File: config.mk
export PLATFORM = ihp-sg13g2
export DESIGN_NAME = hs_tx_queue_flat
export DESIGN_NICKNAME = d
export VERILOG_FILES = /design/src/rtl/hs_pkg.sv /design/src/rtl/hs_tx_queue_if.sv /design/src/rtl/hs_fifo_mem.sv /design/src/rtl/hs_tx_queue.sv /design/src/flat_wrapper.sv
export SDC_FILE = /design/constraint.sdc
export NUM_CORES = 1
export LEC_CHECK = 0
export ABC_AREA = 1
export BUFFER_PORTS_ARGS = -buffer_cell sg13g2_buf_2
export CORE_ASPECT_RATIO = 2
export CORE_MARGIN = 20
export CORE_UTILIZATION = 50
export DETAILED_ROUTE_END_ITERATION = 16
export PLACE_DENSITY = 0.7
export RECOVER_POWER = 25
export SLEW_MARGIN = 20
export SYNTH_ARGS = -nofsm -noshare
export SYNTH_HDL_FRONTEND = slang
export SYNTH_SLANG_ARGS = --single-unit
File: constraint.sdc
create_clock -name clk -period 1.5 [get_ports clk]
set_input_delay 0.075 -clock clk [delete_from_list [all_inputs] [get_ports clk]]
set_output_delay 0.075 -clock clk [all_outputs]
set_load 0.05 [all_outputs]
File: src/rtl/hs_pkg.sv
// Shared constants and helpers for the valid/ready transmit queue family.
package hs_pkg;

   localparam int   HS_DATA_W   = 32;
   localparam int   HS_DEPTH    = 4;
   localparam logic HS_DATA_RST = 1'b0;

   // One extra wrap bit beyond the index lets full and empty be told apart.
   function automatic int hs_ptr_w(input int depth);
      return $clog2(depth) + 1;
   endfunction

endpackage

File: src/rtl/hs_tx_queue_if.sv
// Valid/ready channel: master drives data/valid, slave drives ready.
interface hs_tx_queue_if #(
   parameter int DATA_W = hs_pkg::HS_DATA_W
);

   logic [DATA_W-1:0] data;
   logic              valid;
   logic              ready;

   modport master (output data, output valid, input ready);
   modport slave  (input data, input valid, output ready);

endinterface

File: src/rtl/hs_fifo_mem.sv
// Plain register array: synchronous write, asynchronous read by index.
module hs_fifo_mem #(
   parameter int DATA_W = 32,
   parameter int DEPTH  = 4
) (
   input  logic                     clk,
   input  logic                     we,
   input  logic [$clog2(DEPTH)-1:0] waddr,
   input  logic [DATA_W-1:0]        wdata,
   input  logic [$clog2(DEPTH)-1:0] raddr,
   output logic [DATA_W-1:0]        rdata
);

   logic [DATA_W-1:0] mem [DEPTH];

   // NOTE: storage has no reset; the queue pointers alone decide which entries are live.
   always_ff @(posedge clk) begin
      if (we) mem[waddr] <= wdata;
   end

   assign rdata = mem[raddr];

endmodule

File: src/rtl/hs_tx_queue.sv
// Circular FIFO between a producer and a valid/ready slave.
// Optional counters enabled by defining HS_TX_QUEUE_STATS_EN.
module hs_tx_queue
   import hs_pkg::*;
#(
   parameter int DATA_W    = HS_DATA_W,
   parameter int DEPTH     = HS_DEPTH,   // power of 2, at least 2
   parameter int AFULL_LVL = DEPTH - 1
) (
   input  logic                         clk,
   input  logic                         reset,
   hs_tx_queue_if.slave                 prod,
   hs_tx_queue_if.master                tx,
   output logic [hs_ptr_w(DEPTH)-1:0]   count,
   output logic                         almost_full,
   output logic                         overflow
`ifdef HS_TX_QUEUE_STATS_EN
   ,
   output logic [31:0]                  xfer_cnt,
   output logic [31:0]                  stall_cnt
`endif
);

   localparam int PW = hs_ptr_w(DEPTH);
   localparam int AW = PW - 1;

   logic [PW-1:0]     wr_ptr;
   logic [PW-1:0]     rd_ptr;
   logic [DATA_W-1:0] rdata;
   logic              empty;
   logic              full;
   logic              valid;
   logic              wr_en;
   logic              rd_en;

   assign empty = (wr_ptr == rd_ptr);
   assign full  = (wr_ptr[AW-1:0] == rd_ptr[AW-1:0]) && (wr_ptr[AW] != rd_ptr[AW]);
   assign valid = !empty;

   // Producer acceptance depends only on occupancy, never on the slave's ready.
   assign prod.ready = !full && !reset;
   assign wr_en      = prod.valid && prod.ready;
   assign rd_en      = valid && tx.ready;

   assign tx.valid    = valid;
   assign tx.data     = valid ? rdata : {DATA_W{HS_DATA_RST}};
   assign count       = wr_ptr - rd_ptr;
   assign almost_full = (count >= PW'(AFULL_LVL));

   hs_fifo_mem #(
      .DATA_W (DATA_W),
      .DEPTH  (DEPTH)
   ) u_mem (
      .clk   (clk),
      .we    (wr_en),
      .waddr (wr_ptr[AW-1:0]),
      .wdata (prod.data),
      .raddr (rd_ptr[AW-1:0]),
      .rdata (rdata)
   );

   // NOTE: sequential state uses non-blocking assignments so every register samples pre-edge values.
   always_ff @(posedge clk) begin
      if (reset) begin
         wr_ptr   <= '0;
         rd_ptr   <= '0;
         overflow <= 1'b0;
      end else begin
         if (wr_en) wr_ptr <= wr_ptr + PW'(1);
         if (rd_en) rd_ptr <= rd_ptr + PW'(1);
         if (prod.valid && full) overflow <= 1'b1;
      end
   end

`ifdef HS_TX_QUEUE_STATS_EN
   always_ff @(posedge clk) begin
      if (reset) begin
         xfer_cnt  <= '0;
         stall_cnt <= '0;
      end else begin
         if (rd_en)               xfer_cnt  <= xfer_cnt + 32'd1;
         if (valid && !tx.ready)  stall_cnt <= stall_cnt + 32'd1;
      end
   end
`endif

endmodule

File: src/flat_wrapper.sv
// flat-port wrapper written by rule: the top's interface ports become plain ports
module hs_tx_queue_flat import hs_pkg::*;
#(
   parameter int DATA_W    = HS_DATA_W,
   parameter int DEPTH     = HS_DEPTH,                            
   parameter int AFULL_LVL = DEPTH - 1
)
  (clk, reset, count, almost_full, overflow, prod_data, prod_valid, prod_ready, tx_data, tx_valid, tx_ready);
  hs_tx_queue_if #(.DATA_W(DATA_W)) prod_i ();
  hs_tx_queue_if #(.DATA_W(DATA_W)) tx_i ();
  input  logic clk;
  input  logic reset;
  output logic [hs_ptr_w(DEPTH)-1:0] count;
  output logic almost_full;
  output logic overflow;
  input wire logic [$bits(prod_i.data)-1:0] prod_data;
  input wire logic [$bits(prod_i.valid)-1:0] prod_valid;
  output wire logic [$bits(prod_i.ready)-1:0] prod_ready;
  output wire logic [$bits(tx_i.data)-1:0] tx_data;
  output wire logic [$bits(tx_i.valid)-1:0] tx_valid;
  input wire logic [$bits(tx_i.ready)-1:0] tx_ready;
  assign prod_i.data = prod_data;
  assign prod_i.valid = prod_valid;
  assign prod_ready = prod_i.ready;
  assign tx_data = tx_i.data;
  assign tx_valid = tx_i.valid;
  assign tx_i.ready = tx_ready;
  hs_tx_queue #(.DATA_W(DATA_W), .DEPTH(DEPTH), .AFULL_LVL(AFULL_LVL)) u_core (.clk(clk), .reset(reset), .prod(prod_i), .tx(tx_i), .count(count), .almost_full(almost_full), .overflow(overflow));
endmodule
File: ihp-sg13g2_excerpts/config.mk
# Excerpt of ihp-sg13g2/config.mk
# The design's config.mk overrides what is set with ?=.
export DONT_USE_CELLS += \
sg13g2_lgcp_1 \
sg13g2_sighold \
sg13g2_slgcp_1 \
sg13g2_dfrbp_2
export IO_PLACER_V ?= Metal2
export IO_PLACER_H ?= Metal3
export MIN_ROUTING_LAYER    ?= Metal2
export MAX_ROUTING_LAYER    ?= Metal5
File: ihp-sg13g2_excerpts/tech.lef
# Excerpt of ihp-sg13g2/lef/sg13g2_tech.lef
LAYER Metal1
  TYPE ROUTING ;
  DIRECTION HORIZONTAL ;
  PITCH 0.42 ;
  WIDTH 0.16 ;
END Metal1
LAYER Metal2
  TYPE ROUTING ;
  DIRECTION VERTICAL ;
  PITCH 0.48 ;
  WIDTH 0.20 ;
END Metal2
LAYER Metal3
  TYPE ROUTING ;
  DIRECTION HORIZONTAL ;
  PITCH 0.42 ;
  WIDTH 0.20 ;
END Metal3
LAYER Metal4
  TYPE ROUTING ;
  DIRECTION VERTICAL ;
  PITCH 0.48 ;
  WIDTH 0.20 ;
END Metal4
LAYER Metal5
  TYPE ROUTING ;
  DIRECTION HORIZONTAL ;
  PITCH 0.42 ;
  WIDTH 0.20 ;
END Metal5
# Excerpt of ihp-sg13g2/lef/sg13g2_stdcell.lef
SITE CoreSite
  CLASS CORE ;
  SIZE 0.48 BY 3.78 ;
END CoreSite
File: ihp-sg13g2_excerpts/setRC.tcl
# Excerpt of ihp-sg13g2/setRC.tcl
# Resistance in kohm and capacitance in pF, per um of wire. Final timing uses extracted values instead.
set_layer_rc -layer Metal2 -resistance 2.53519E-03 -capacitance 1.69121E-04
set_layer_rc -layer Metal3 -resistance 1.54329E-03 -capacitance 1.82832E-04
set_layer_rc -layer Metal4 -resistance 6.31424E-04 -capacitance 1.66454E-04
set_layer_rc -layer Metal5 -resistance 6.84051E-04 -capacitance 8.57431E-05
set_wire_rc -signal -resistance 2.07259E-03 -capacitance 1.73072E-04
set_wire_rc -clock -resistance 2.48603E-03 -capacitance 1.44812E-04
File: ihp-sg13g2_excerpts/cells.lib
/* Parts of the Liberty data used for synthesis and timing (excerpt, values as in the source). It
   holds, for a selection of cell families, the type with the most total area after synthesis of the
   first run. Some cells of the worst setup path after layout of the first run are included. Delay
   tables are given for some arcs of that path. Where several tables fit an arc's edges, the slowest
   sets its delay; tables that set no delay on this path are left out. The other tables are samples,
   cut to their first index points. Everything else is left out. */
/* ihp-sg13g2/lib/sg13g2_stdcell_typ_1p20V_25C.lib */
library (sg13g2_stdcell_typ_1p20V_25C) {
  delay_model : table_lookup;
  capacitive_load_unit (1,pf);
  leakage_power_unit : "1pW";
  time_unit : "1ns";
  voltage_unit : "1V";
  nom_temperature : 25;
  nom_voltage : 1.2;
  operating_conditions (sg13g2_stdcell_typ_1p20V_25C) {
    process : 1;
    temperature : 25;
    voltage : 1.2;
  }
  lu_table_template (TIMING_DELAY_7x7ds1) {
    variable_1 : input_net_transition;
    variable_2 : total_output_net_capacitance;
  }
  power_lut_template (passive_POWER_7x1ds1) {
    variable_1 : input_transition_time;
  }
  cell (sg13g2_a22oi_1) {
    area : 10.8486;
    pin (Y) {
      direction : "output";
      function : "!((A1*A2)+(B1*B2))";
      timing () {
        related_pin : "B1";
        timing_sense : negative_unate;
        timing_type : combinational;
        when : "(A1 * !A2)";
        cell_fall (TIMING_DELAY_7x7ds1) {
          index_1 ("0.0186, 0.0966, 0.174, 0.3294, 0.6408, 1.263, 2.5074");
          index_2 ("0.001, 0.0234, 0.039, 0.0648, 0.108, 0.18, 0.3");
          values ( \
            "0.0392895, 0.132523, 0.196442, 0.30198, 0.478713, 0.772767, 1.26256", \
            "0.0650739, 0.169775, 0.234439, 0.340291, 0.517098, 0.811561, 1.30114", \
            "0.0807496, 0.201356, 0.269038, 0.376183, 0.553323, 0.847641, 1.33809", \
            "0.101953, 0.253105, 0.329126, 0.443632, 0.624518, 0.919581, 1.40981", \
            "0.129183, 0.333669, 0.427206, 0.559187, 0.756708, 1.06264, 1.55541", \
            "0.164868, 0.452975, 0.575339, 0.742205, 0.976654, 1.3183, 1.8381", \
            "0.213162, 0.613124, 0.787726, 1.0131, 1.31454, 1.73101, 2.32556" \
          );
        }
      }
    }
    pin (A1) {
      direction : "input";
      capacitance : 0.00310361;
    }
    pin (A2) {
      direction : "input";
      capacitance : 0.00309569;
    }
    pin (B1) {
      direction : "input";
      capacitance : 0.00303787;
    }
    pin (B2) {
      direction : "input";
      capacitance : 0.00301539;
    }
  }
  cell (sg13g2_buf_8) {
    area : 23.5872;
    pin (X) {
      direction : "output";
      function : "A";
      timing () {
        related_pin : "A";
        timing_sense : positive_unate;
        timing_type : combinational;
        cell_rise (TIMING_DELAY_7x7ds1) {
          index_1 ("0.0186, 0.0966, 0.174, 0.3294, 0.6408, 1.263, 2.5074");
          index_2 ("0.001, 0.1872, 0.312, 0.5184, 0.864, 1.44, 2.4");
          values ( \
            "0.0558704, 0.128711, 0.172578, 0.244419, 0.365035, 0.565099, 0.898737", \
            "0.0936785, 0.167695, 0.211413, 0.283443, 0.403843, 0.604508, 0.938082", \
            "0.118276, 0.194256, 0.23788, 0.309986, 0.430223, 0.630608, 0.964049", \
            "0.153844, 0.234287, 0.277558, 0.348997, 0.468887, 0.668695, 1.00243", \
            "0.202884, 0.292883, 0.335451, 0.406911, 0.526009, 0.725633, 1.05896", \
            "0.269509, 0.377137, 0.419155, 0.489546, 0.608051, 0.806617, 1.13888", \
            "0.359444, 0.487487, 0.536873, 0.606497, 0.725066, 0.923544, 1.25452" \
          );
        }
      }
    }
    pin (A) {
      direction : "input";
      capacitance : 0.00856578;
    }
  }
  cell (sg13g2_dfrbpq_1) {
    area : 48.9888;
    cell_leakage_power : 510.516;
    pin (Q) {
      direction : "output";
      function : "IQ";
    }
    pin (CLK) {
      direction : "input";
      capacitance : 0.00276968;
      internal_power () {
        rise_power (passive_POWER_7x1ds1) {
          index_1 ("0.0186, 0.0966, 0.174");
          values ( \
            "0.0110468, 0.0106605, 0.0106869" \
          );
        }
      }
    }
    pin (D) {
      direction : "input";
      capacitance : 0.00141962;
    }
    pin (RESET_B) {
      direction : "input";
      capacitance : 0.00508666;
    }
    ff (IQ,IQN) {
      clear : "RESET_B'";
      clocked_on : "CLK";
      next_state : "D";
    }
  }
  cell (sg13g2_nand2_1) {
    area : 7.2576;
    cell_leakage_power : 81.2456;
    pin (Y) {
      direction : "output";
      function : "!(A*B)";
    }
    pin (A) {
      direction : "input";
      capacitance : 0.00288593;
    }
    pin (B) {
      direction : "input";
      capacitance : 0.00297812;
    }
  }
  cell (sg13g2_o21ai_1) {
    area : 9.072;
    cell_leakage_power : 126.64;
    pin (Y) {
      direction : "output";
      function : "!((A1+A2)*B1)";
    }
    pin (A1) {
      direction : "input";
      capacitance : 0.00337155;
    }
    pin (A2) {
      direction : "input";
      capacitance : 0.0033406;
    }
    pin (B1) {
      direction : "input";
      capacitance : 0.00320963;
    }
  }
}
Use of the excerpt's cells after synthesis of the first run
instances and area
  cell                           number  area of all instances (um2)
  dfrbpq_1                       137     6711.5
  nand2_1                        215     1560.4
  o21ai_1                        98      889.1
  a22oi_1                        32      347.2
  buf_8                          14      330.2
  types not in the excerpt (19)  371     3215.1
  all cells                      867     13053.4

Cell delays on the worst setup path of the routed design of the first run
Loads are pin plus wire capacitance. Wire resistance can move a delay away from a plain table lookup.

launch
  kind = reg-to-output
  launch clock arrival = 0.3596 ns

arcs
  cell      timing arc  edge in and out  wire delay to the input (ns)  input slew (ns)  fanout  load (pF)  arc delay (ns)  output arrival (ns)
  dfrbpq_2  CLK->Q      rise->rise       0.0000                        0.0252           4       0.0213     0.2023          0.5619
  inv_2     A->Y        rise->fall       0.0004                        0.0553           4       0.0302     0.0683          0.6306
  buf_8     A->X        fall->fall       0.0004                        0.0587           8       0.0552     0.1004          0.7314
  buf_4     A->X        fall->fall       0.0025                        0.0364           8       0.0373     0.0959          0.8298
  buf_1     A->X        fall->fall       0.0006                        0.0422           3       0.0107     0.0867          0.9172
  o21ai_1   A2->Y       fall->rise       0.0000                        0.0422           1       0.0110     0.1385          1.0558
  a22oi_1   B1->Y       rise->fall       0.0002                        0.1400           1       0.0082     0.1101          1.1662
  nor2_2    B->Y        fall->rise       0.0001                        0.0835           1       0.0105     0.0818          1.2480
  buf_8     A->X        rise->rise       0.0001                        0.0686           1       0.0565     0.1014          1.3495

end of the path
  data arrival time = 1.3509 ns
  required time = 1.4250 ns
  path slack = 0.0741 ns

==> results.yml, run 1 <==
power:
  finalPower_w: 0.01296
  p_leak_nw: 631.0
  power.density_nw_per_um2: 756.3
  ir_worst_vdd_mv: 11.88
clocking:
  root_buffer: "buf_8"
  clock_sink_count: 137
  clock_path_buffers: 3
  clkTransAtPathRegs_ns: 0.03
  insertion_delay_ns: 0.36
  htree_num_levels: 5
  cts_tree: "done"
  cts_buffers: 49
floorplanning:
  rows: 59
  nWellTaps: 0
  start_util_pct: 51.46
  die_w_um: 154.3
  core_um2: 25370
  dieHeight_um: 268.5
  num_io_pins: 75
  die_area_um2: 41420
global_route:
  grt_max_degree: 17
  grt_pass1_wl_mm: 41.57
  antenna_found_initial: 0
  overflow: 0
  grt_pass1_vias: 6399
  grt_usage_pct: 8.788
worst_setup_path:
  path_class: "register to output port"
  crit_path_frequent_cell: "buf_8"
  crit_fanout: 8
  critPathSlowestCell: "dfrbpq_2"
  cpPeakStageDelay_ns: 0.20
  cp_cell_sequence: "inv_2 -> buf_8 -> buf_4 -> buf_1 -> o21ai_1 -> a22oi_1 -> nor2_2 -> buf_8"
  arrival_ns: 1.35
  endpoint_kind: "output port"
  cp.required_ns: 1.42
  crit_family: "buffers and inverters"
  critPathLaunchType: "register"
  cp_num_buf_inv: 5
synthesis:
  netlist_area_um2: 13050
  synth_top_cell_area_share_pct: 51.42
  yosysWarnings: 1
  synth_cell_type_count: 24
  ys_seq_elements: 137
  syn_avg_cell_area_um2: 15.06
  synthTopCellsByArea: "dfrbpq_1, nand2_1, o21ai_1, nand3_1, inv_1"
  ys_seq_area_share_pct: 51.42
  synth_cells: 867
  yosys.area.top_type: "dfrbpq_1"
final_layout:
  nets: 1245
  final_util_pct: 67.55
  drive_gt1_share_pct: 16.86
  synthToLayoutAreaGrowth_pct: 31.27
  layout_common_cells: "nand2_1, tiehi, dfrbpq_1"
  fin_area_um2: 17140
  n_antenna_cell: 0
  layout_commonest_cell: "nand2_1"
timing:
  final.min_clock_period_ns: 1.426
  slew_viol_final: 0
  final.setup.tns_ns: 0
  finalClockSkew_ns: 0.006516
  slew_headroom_pct: 87.98
  period_share_pct: 95.06
  setup_slack_ns: 0.07413
  drv_fanout: 1
  hold_viol_final: 0
  rsz0062_at_grt: "yes"
  finalSetupViolCount: 0
  worstMarginPinSlew_ns: 0.3015
  max_freq_ghz: 0.7013
place:
  placed_area_um2: 14600
  hpwlAfterDp_mm: 19.87
  dpl_worst_slack_ns: 0.08802
  place.gp.congestion: 0.5214
  portBuffers: 74
drt:
  via_per_inst: 5.343
  drt.antenna.violating_nets: 0
  drt-pass1-iter-count: 4
  vias: 6497
  drc: 0
  wire_per_inst_um: 22.02
  drt_wl_total_mm: 26.78
  drt_iter0_markers: 349
hold_path:
  hold_path.class: "input port to register"
outcome:
  violations: "max-fanout violations"
  status: "complete, but fails checks"
job:
  cap_violations: 0
[power by group]
part	internal, W	switching, W	total (W)
Sequential	0.00580	0.000216	0.00602
Clock	0.00317	0.00135	0.00452
Combinational	0.000998	0.00143	0.00242
Total	0.00997	0.00299	0.0130
[cells in the mapped netlist]
cell type	count
nand2_1	215
nor2_2	1
nor2b_2	1
dfrbpq_1	137
buf_1	24
xnor2_1	7
xor2_1	1
nand3_1	66
nor3_1	1
buf_2	13
o21ai_1	98
buf_4	3
tiehi	1
nor3_2	1
nand2_2	19
inv_1	107
buf_16	7
buf_8	14
a21oi_1	38
nor2b_1	1
nor2_1	45
nand4_1	2
a22oi_1	32
nand2b_1	33
[sequential cells by signal (all words and copies together) (netlist names), named ones only]
signal / count
u_core.u_mem.mem: 128
u_core.rd_ptr: 3
u_core.wr_ptr: 3
u_core.overflow: 1
[cell type report]
cell class | count | area [um^2]
Multi-Input combinational cell | 561 | 4792
Timing Repair Buffer | 216 | 2489
Tie cell | 137 | 994.3
Inverter | 107 | 586.1
Clock buffer | 49 | 1504
Sequential cell | 137 | 6722
Clock inverter | 9 | 48.99
Fill cell | 1279 | 8234
[worst register-to-register path, delay by kind of cell, from the launching register on]
family          cells  stage delay (ns)
simple gates        4             0.47
buf+inv             3             0.41
flops               1             0.21
xor+xnor            1             0.12
compound gates      1             0.06
[through the flow]
step,hold WS (ns),std cells
global placement,0.2652,1116
detailed placement,0.2697,1116
CTS,0.008923,1210
global route,0.01483,1216
floorplan,0.1677,1003
finish,0.02815,1216
[worst paths after layout]
| check | start | endpoint | slack (ns) | depth (start not counted) |
|---|---|---|---|---|
| min reg2reg | u_core.u_mem.mem[1][20] | u_core.u_mem.mem[1][20] | 0.29 | 2 |
| max | register | tx_data[23] | 0.07 | 8 |
| max reg2reg | u_core.wr_ptr[0] | u_core.u_mem.mem[3][19] | 0.11 | 9 |
| min | tx_ready | u_core.rd_ptr[2] | 0.03 | 4 |
[kinds of logic after synthesis]
kind of cell	Yosys count	share of synthesized area, %
simple gates	385	23.53
other cells	1	0.05560
compound gates	168	12.11
flops	137	51.42
xor+xnor	8	0.8896
buf+inv	168	12.00
[what timing repair did]
| action | CTS | global route |
|---|---|---|
| hold buffers | 33 | 0 |
| setup buffers | 3 | 6 |
| hold endpoints to repair | 129 | 0 |
| pin swaps | 3 | 13 |
| gates resized for setup | 33 | 51 |
| setup endpoints to repair | 32 | 40 |
[routing by layer]
layer	vias to the layer above	routed length, um	global-route usage [%]
Metal5	-	54	0
Metal4	5	981	0
Metal3	184	10260	12.07
Metal2	2888	15480	24.50
Metal1	3420	-	-
(Power assumes the default switching activity.)
==> run 2, diff against run 1 <==
- BUFFER_PORTS_ARGS: -buffer_cell sg13g2_buf_2 -> default
- DONT_BUFFER_PORTS: default -> 1
- PLACE_DENSITY: 0.7 -> 0.67
==> run 2 against run 1 <==
Against the previous run:
- die area unchanged
- wire length is 0.47% lower
- worst setup slack lost 0.0040 ns
- utilization increased by 0.73 points
- first-iteration DRC count rose by 23%
- count of clock-buffer cells in the layout did not move
- the flow still finishes with violations (max-fanout violations)
==> results.yml, run 2 (synthesis gave the netlist of run 1 again) <==
global_route:
  antenna_found_initial: 0
  overflow: 0
  grt_pass1_vias: 6186
  grt_pass1_wl_mm: 40.97
  grt_max_degree: 17
  grt_usage_pct: 8.705
worst_setup_path:
  arrival_ns: 1.35
  crit_fanout: 8
  path_class: "register to output port"
  r2r.worst_path.cells: 9
  endpoint_kind: "output port"
  cp.required_ns: 1.42
  critPathLaunchType: "register"
clocking:
  cts_tree: "done"
  clkTransAtPathRegs_ns: 0.03
  cts_buffers: 49
  root_buffer: "buf_8"
  insertion_delay_ns: 0.37
  clock_sink_count: 137
  htree_num_levels: 5
  clock_path_buffers: 3
drt:
  wire_per_inst_um: 22.25
  drt-pass1-iter-count: 5
  metal2_length_mm: 15.80
  wl_metal4_um: 714
  via_per_inst: 5.277
  drc: 0
  drt.antenna.violating_nets: 0
  drt_wl_total_mm: 26.65
  dr_wl_metal3_mm: 10.14
  drt_iter0_markers: 431
  vias: 6322
floorplanning:
  core_um2: 25370
  dieHeight_um: 268.5
  start_util_pct: 51.46
  num_io_pins: 75
  rows: 59
  die_w_um: 154.3
  nWellTaps: 0
  die_area_um2: 41420
timing:
  hold_viol_final: 0
  finalSetupViolCount: 0
  rsz0062_at_grt: "yes"
  finalClockSkew_ns: 0.008466
  setup_slack_ns: 0.07012
  final.min_clock_period_ns: 1.430
  slew_headroom_pct: 88.90
  worstMarginPinSlew_ns: 0.2783
  slew_viol_final: 0
  period_share_pct: 95.33
  drv_fanout: 1
  max_freq_ghz: 0.6994
power:
  p_int_w: 0.01013
  p_comb_share_pct: 19.9
  p_sw_share_pct: 23.06
  p_leak_nw: 634.3
  p_clk_share_pct: 34.4
  power.density_nw_per_um2: 760.4
  seq_power_share_pct: 45.6
  p_sw_w: 0.003037
  ir_worst_vdd_mv: 22.47
final_layout:
  reg_top3: "u_core.u_mem.mem: 128 flops, u_core.rd_ptr: 3 flops, u_core.wr_ptr: 3 flops"
  n_antenna_cell: 0
  final_cells: 1198
  layout_common_cells: "nand2_1, tiehi, dfrbpq_1"
  final_util_pct: 68.28
  largest_reg_flops: 128
  drive_gt1_share_pct: 14.86
  nets: 1227
  synthToLayoutAreaGrowth_pct: 32.69
  top_register: "u_core.u_mem.mem"
  layout_commonest_cell: "nand2_1"
place:
  hpwlAfterDp_mm: 19.67
  dpl_worst_slack_ns: 0.07204
  place.gp.congestion: 0.5136
  portBuffers: 0
  dp.cells: 1084
hold_path:
  hold_path.class: "input port to register"
  whs_path_depth: 4
job:
  cap_violations: 0
outcome:
  violations: "max-fanout violations"
  status: "complete, but fails checks"
## run 2: layer usage
metal   part of all wire [%]  GRT usage [%]
Metal2                    59          24.36
Metal3                    38          11.89
Metal4                   2.7              0
Metal5                     0              0
## run 2: critical path, cell delays in order, from the launching register on
cell and delay, ns:
dfrbpq_1 0.22, buf_4 0.15, buf_2 0.13, buf_4 0.14, a21oi_1 0.07, a22oi_1 0.11, nor2_2 0.08, buf_8 0.10
## run 2: timing repair
item | CTS | global route
cloned | 0 | 0
endpoints found under the setup margin | 29 | 80
endpoints found under the hold margin | 137 | 1
hold buffers | 36 | 1
gates resized for setup | 30 | 54
setup buffers | 4 | 16
pin swaps | 3 | 23
## run 2: area by class of cell
cell class	instances	area [um^2]
Clock buffer	49	1504
Clock inverter	9	48.99
Fill cell	1237	8049
Inverter	107	589.7
Multi-Input combinational cell	561	4855
Sequential cell	137	6719
Tie cell	137	994.3
Timing Repair Buffer	198	2611
## run 2: final timing paths
| kind | startpoint | to | slack [ns] |
|---|---|---|---|
| worst max-delay path | register | tx_data[11] | 0.07 |
| worst min-delay path | reset | u_core.u_mem.mem[1][24] | 0.07 |
| worst max register to register | u_core.wr_ptr[1] | u_core.overflow | 0.08 |
| worst min register to register | u_core.u_mem.mem[1][10] | u_core.u_mem.mem[1][10] | 0.29 |
## run 2: power by group through the flow
stage | logic (W) | clock network [W] | registers, W
floorplan | 0.00152 | 0 | 0.00597
CTS | 0.00236 | 0.00456 | 0.00602
detailed placement | 0.00218 | 0 | 0.00605
global route | 0.00287 | 0.00475 | 0.00606
finish | 0.00262 | 0.00454 | 0.00601
global placement | 0.00215 | 0 | 0.00603
## run 2: per-stage QoR
step                      hold WS, ns  total power [W]  instance area [um^2]  setup TNS [ns]
after floorplan                0.1677         0.007494                 14040               0
after CTS                     0.02892          0.01294                 16860               0
final                         0.07003          0.01317                 17320               0
after detailed placement       0.1426         0.008222                 14590               0
after global routing          0.06053          0.01367                 17320          -1.540
after global placement         0.1398         0.008184                 14590               0
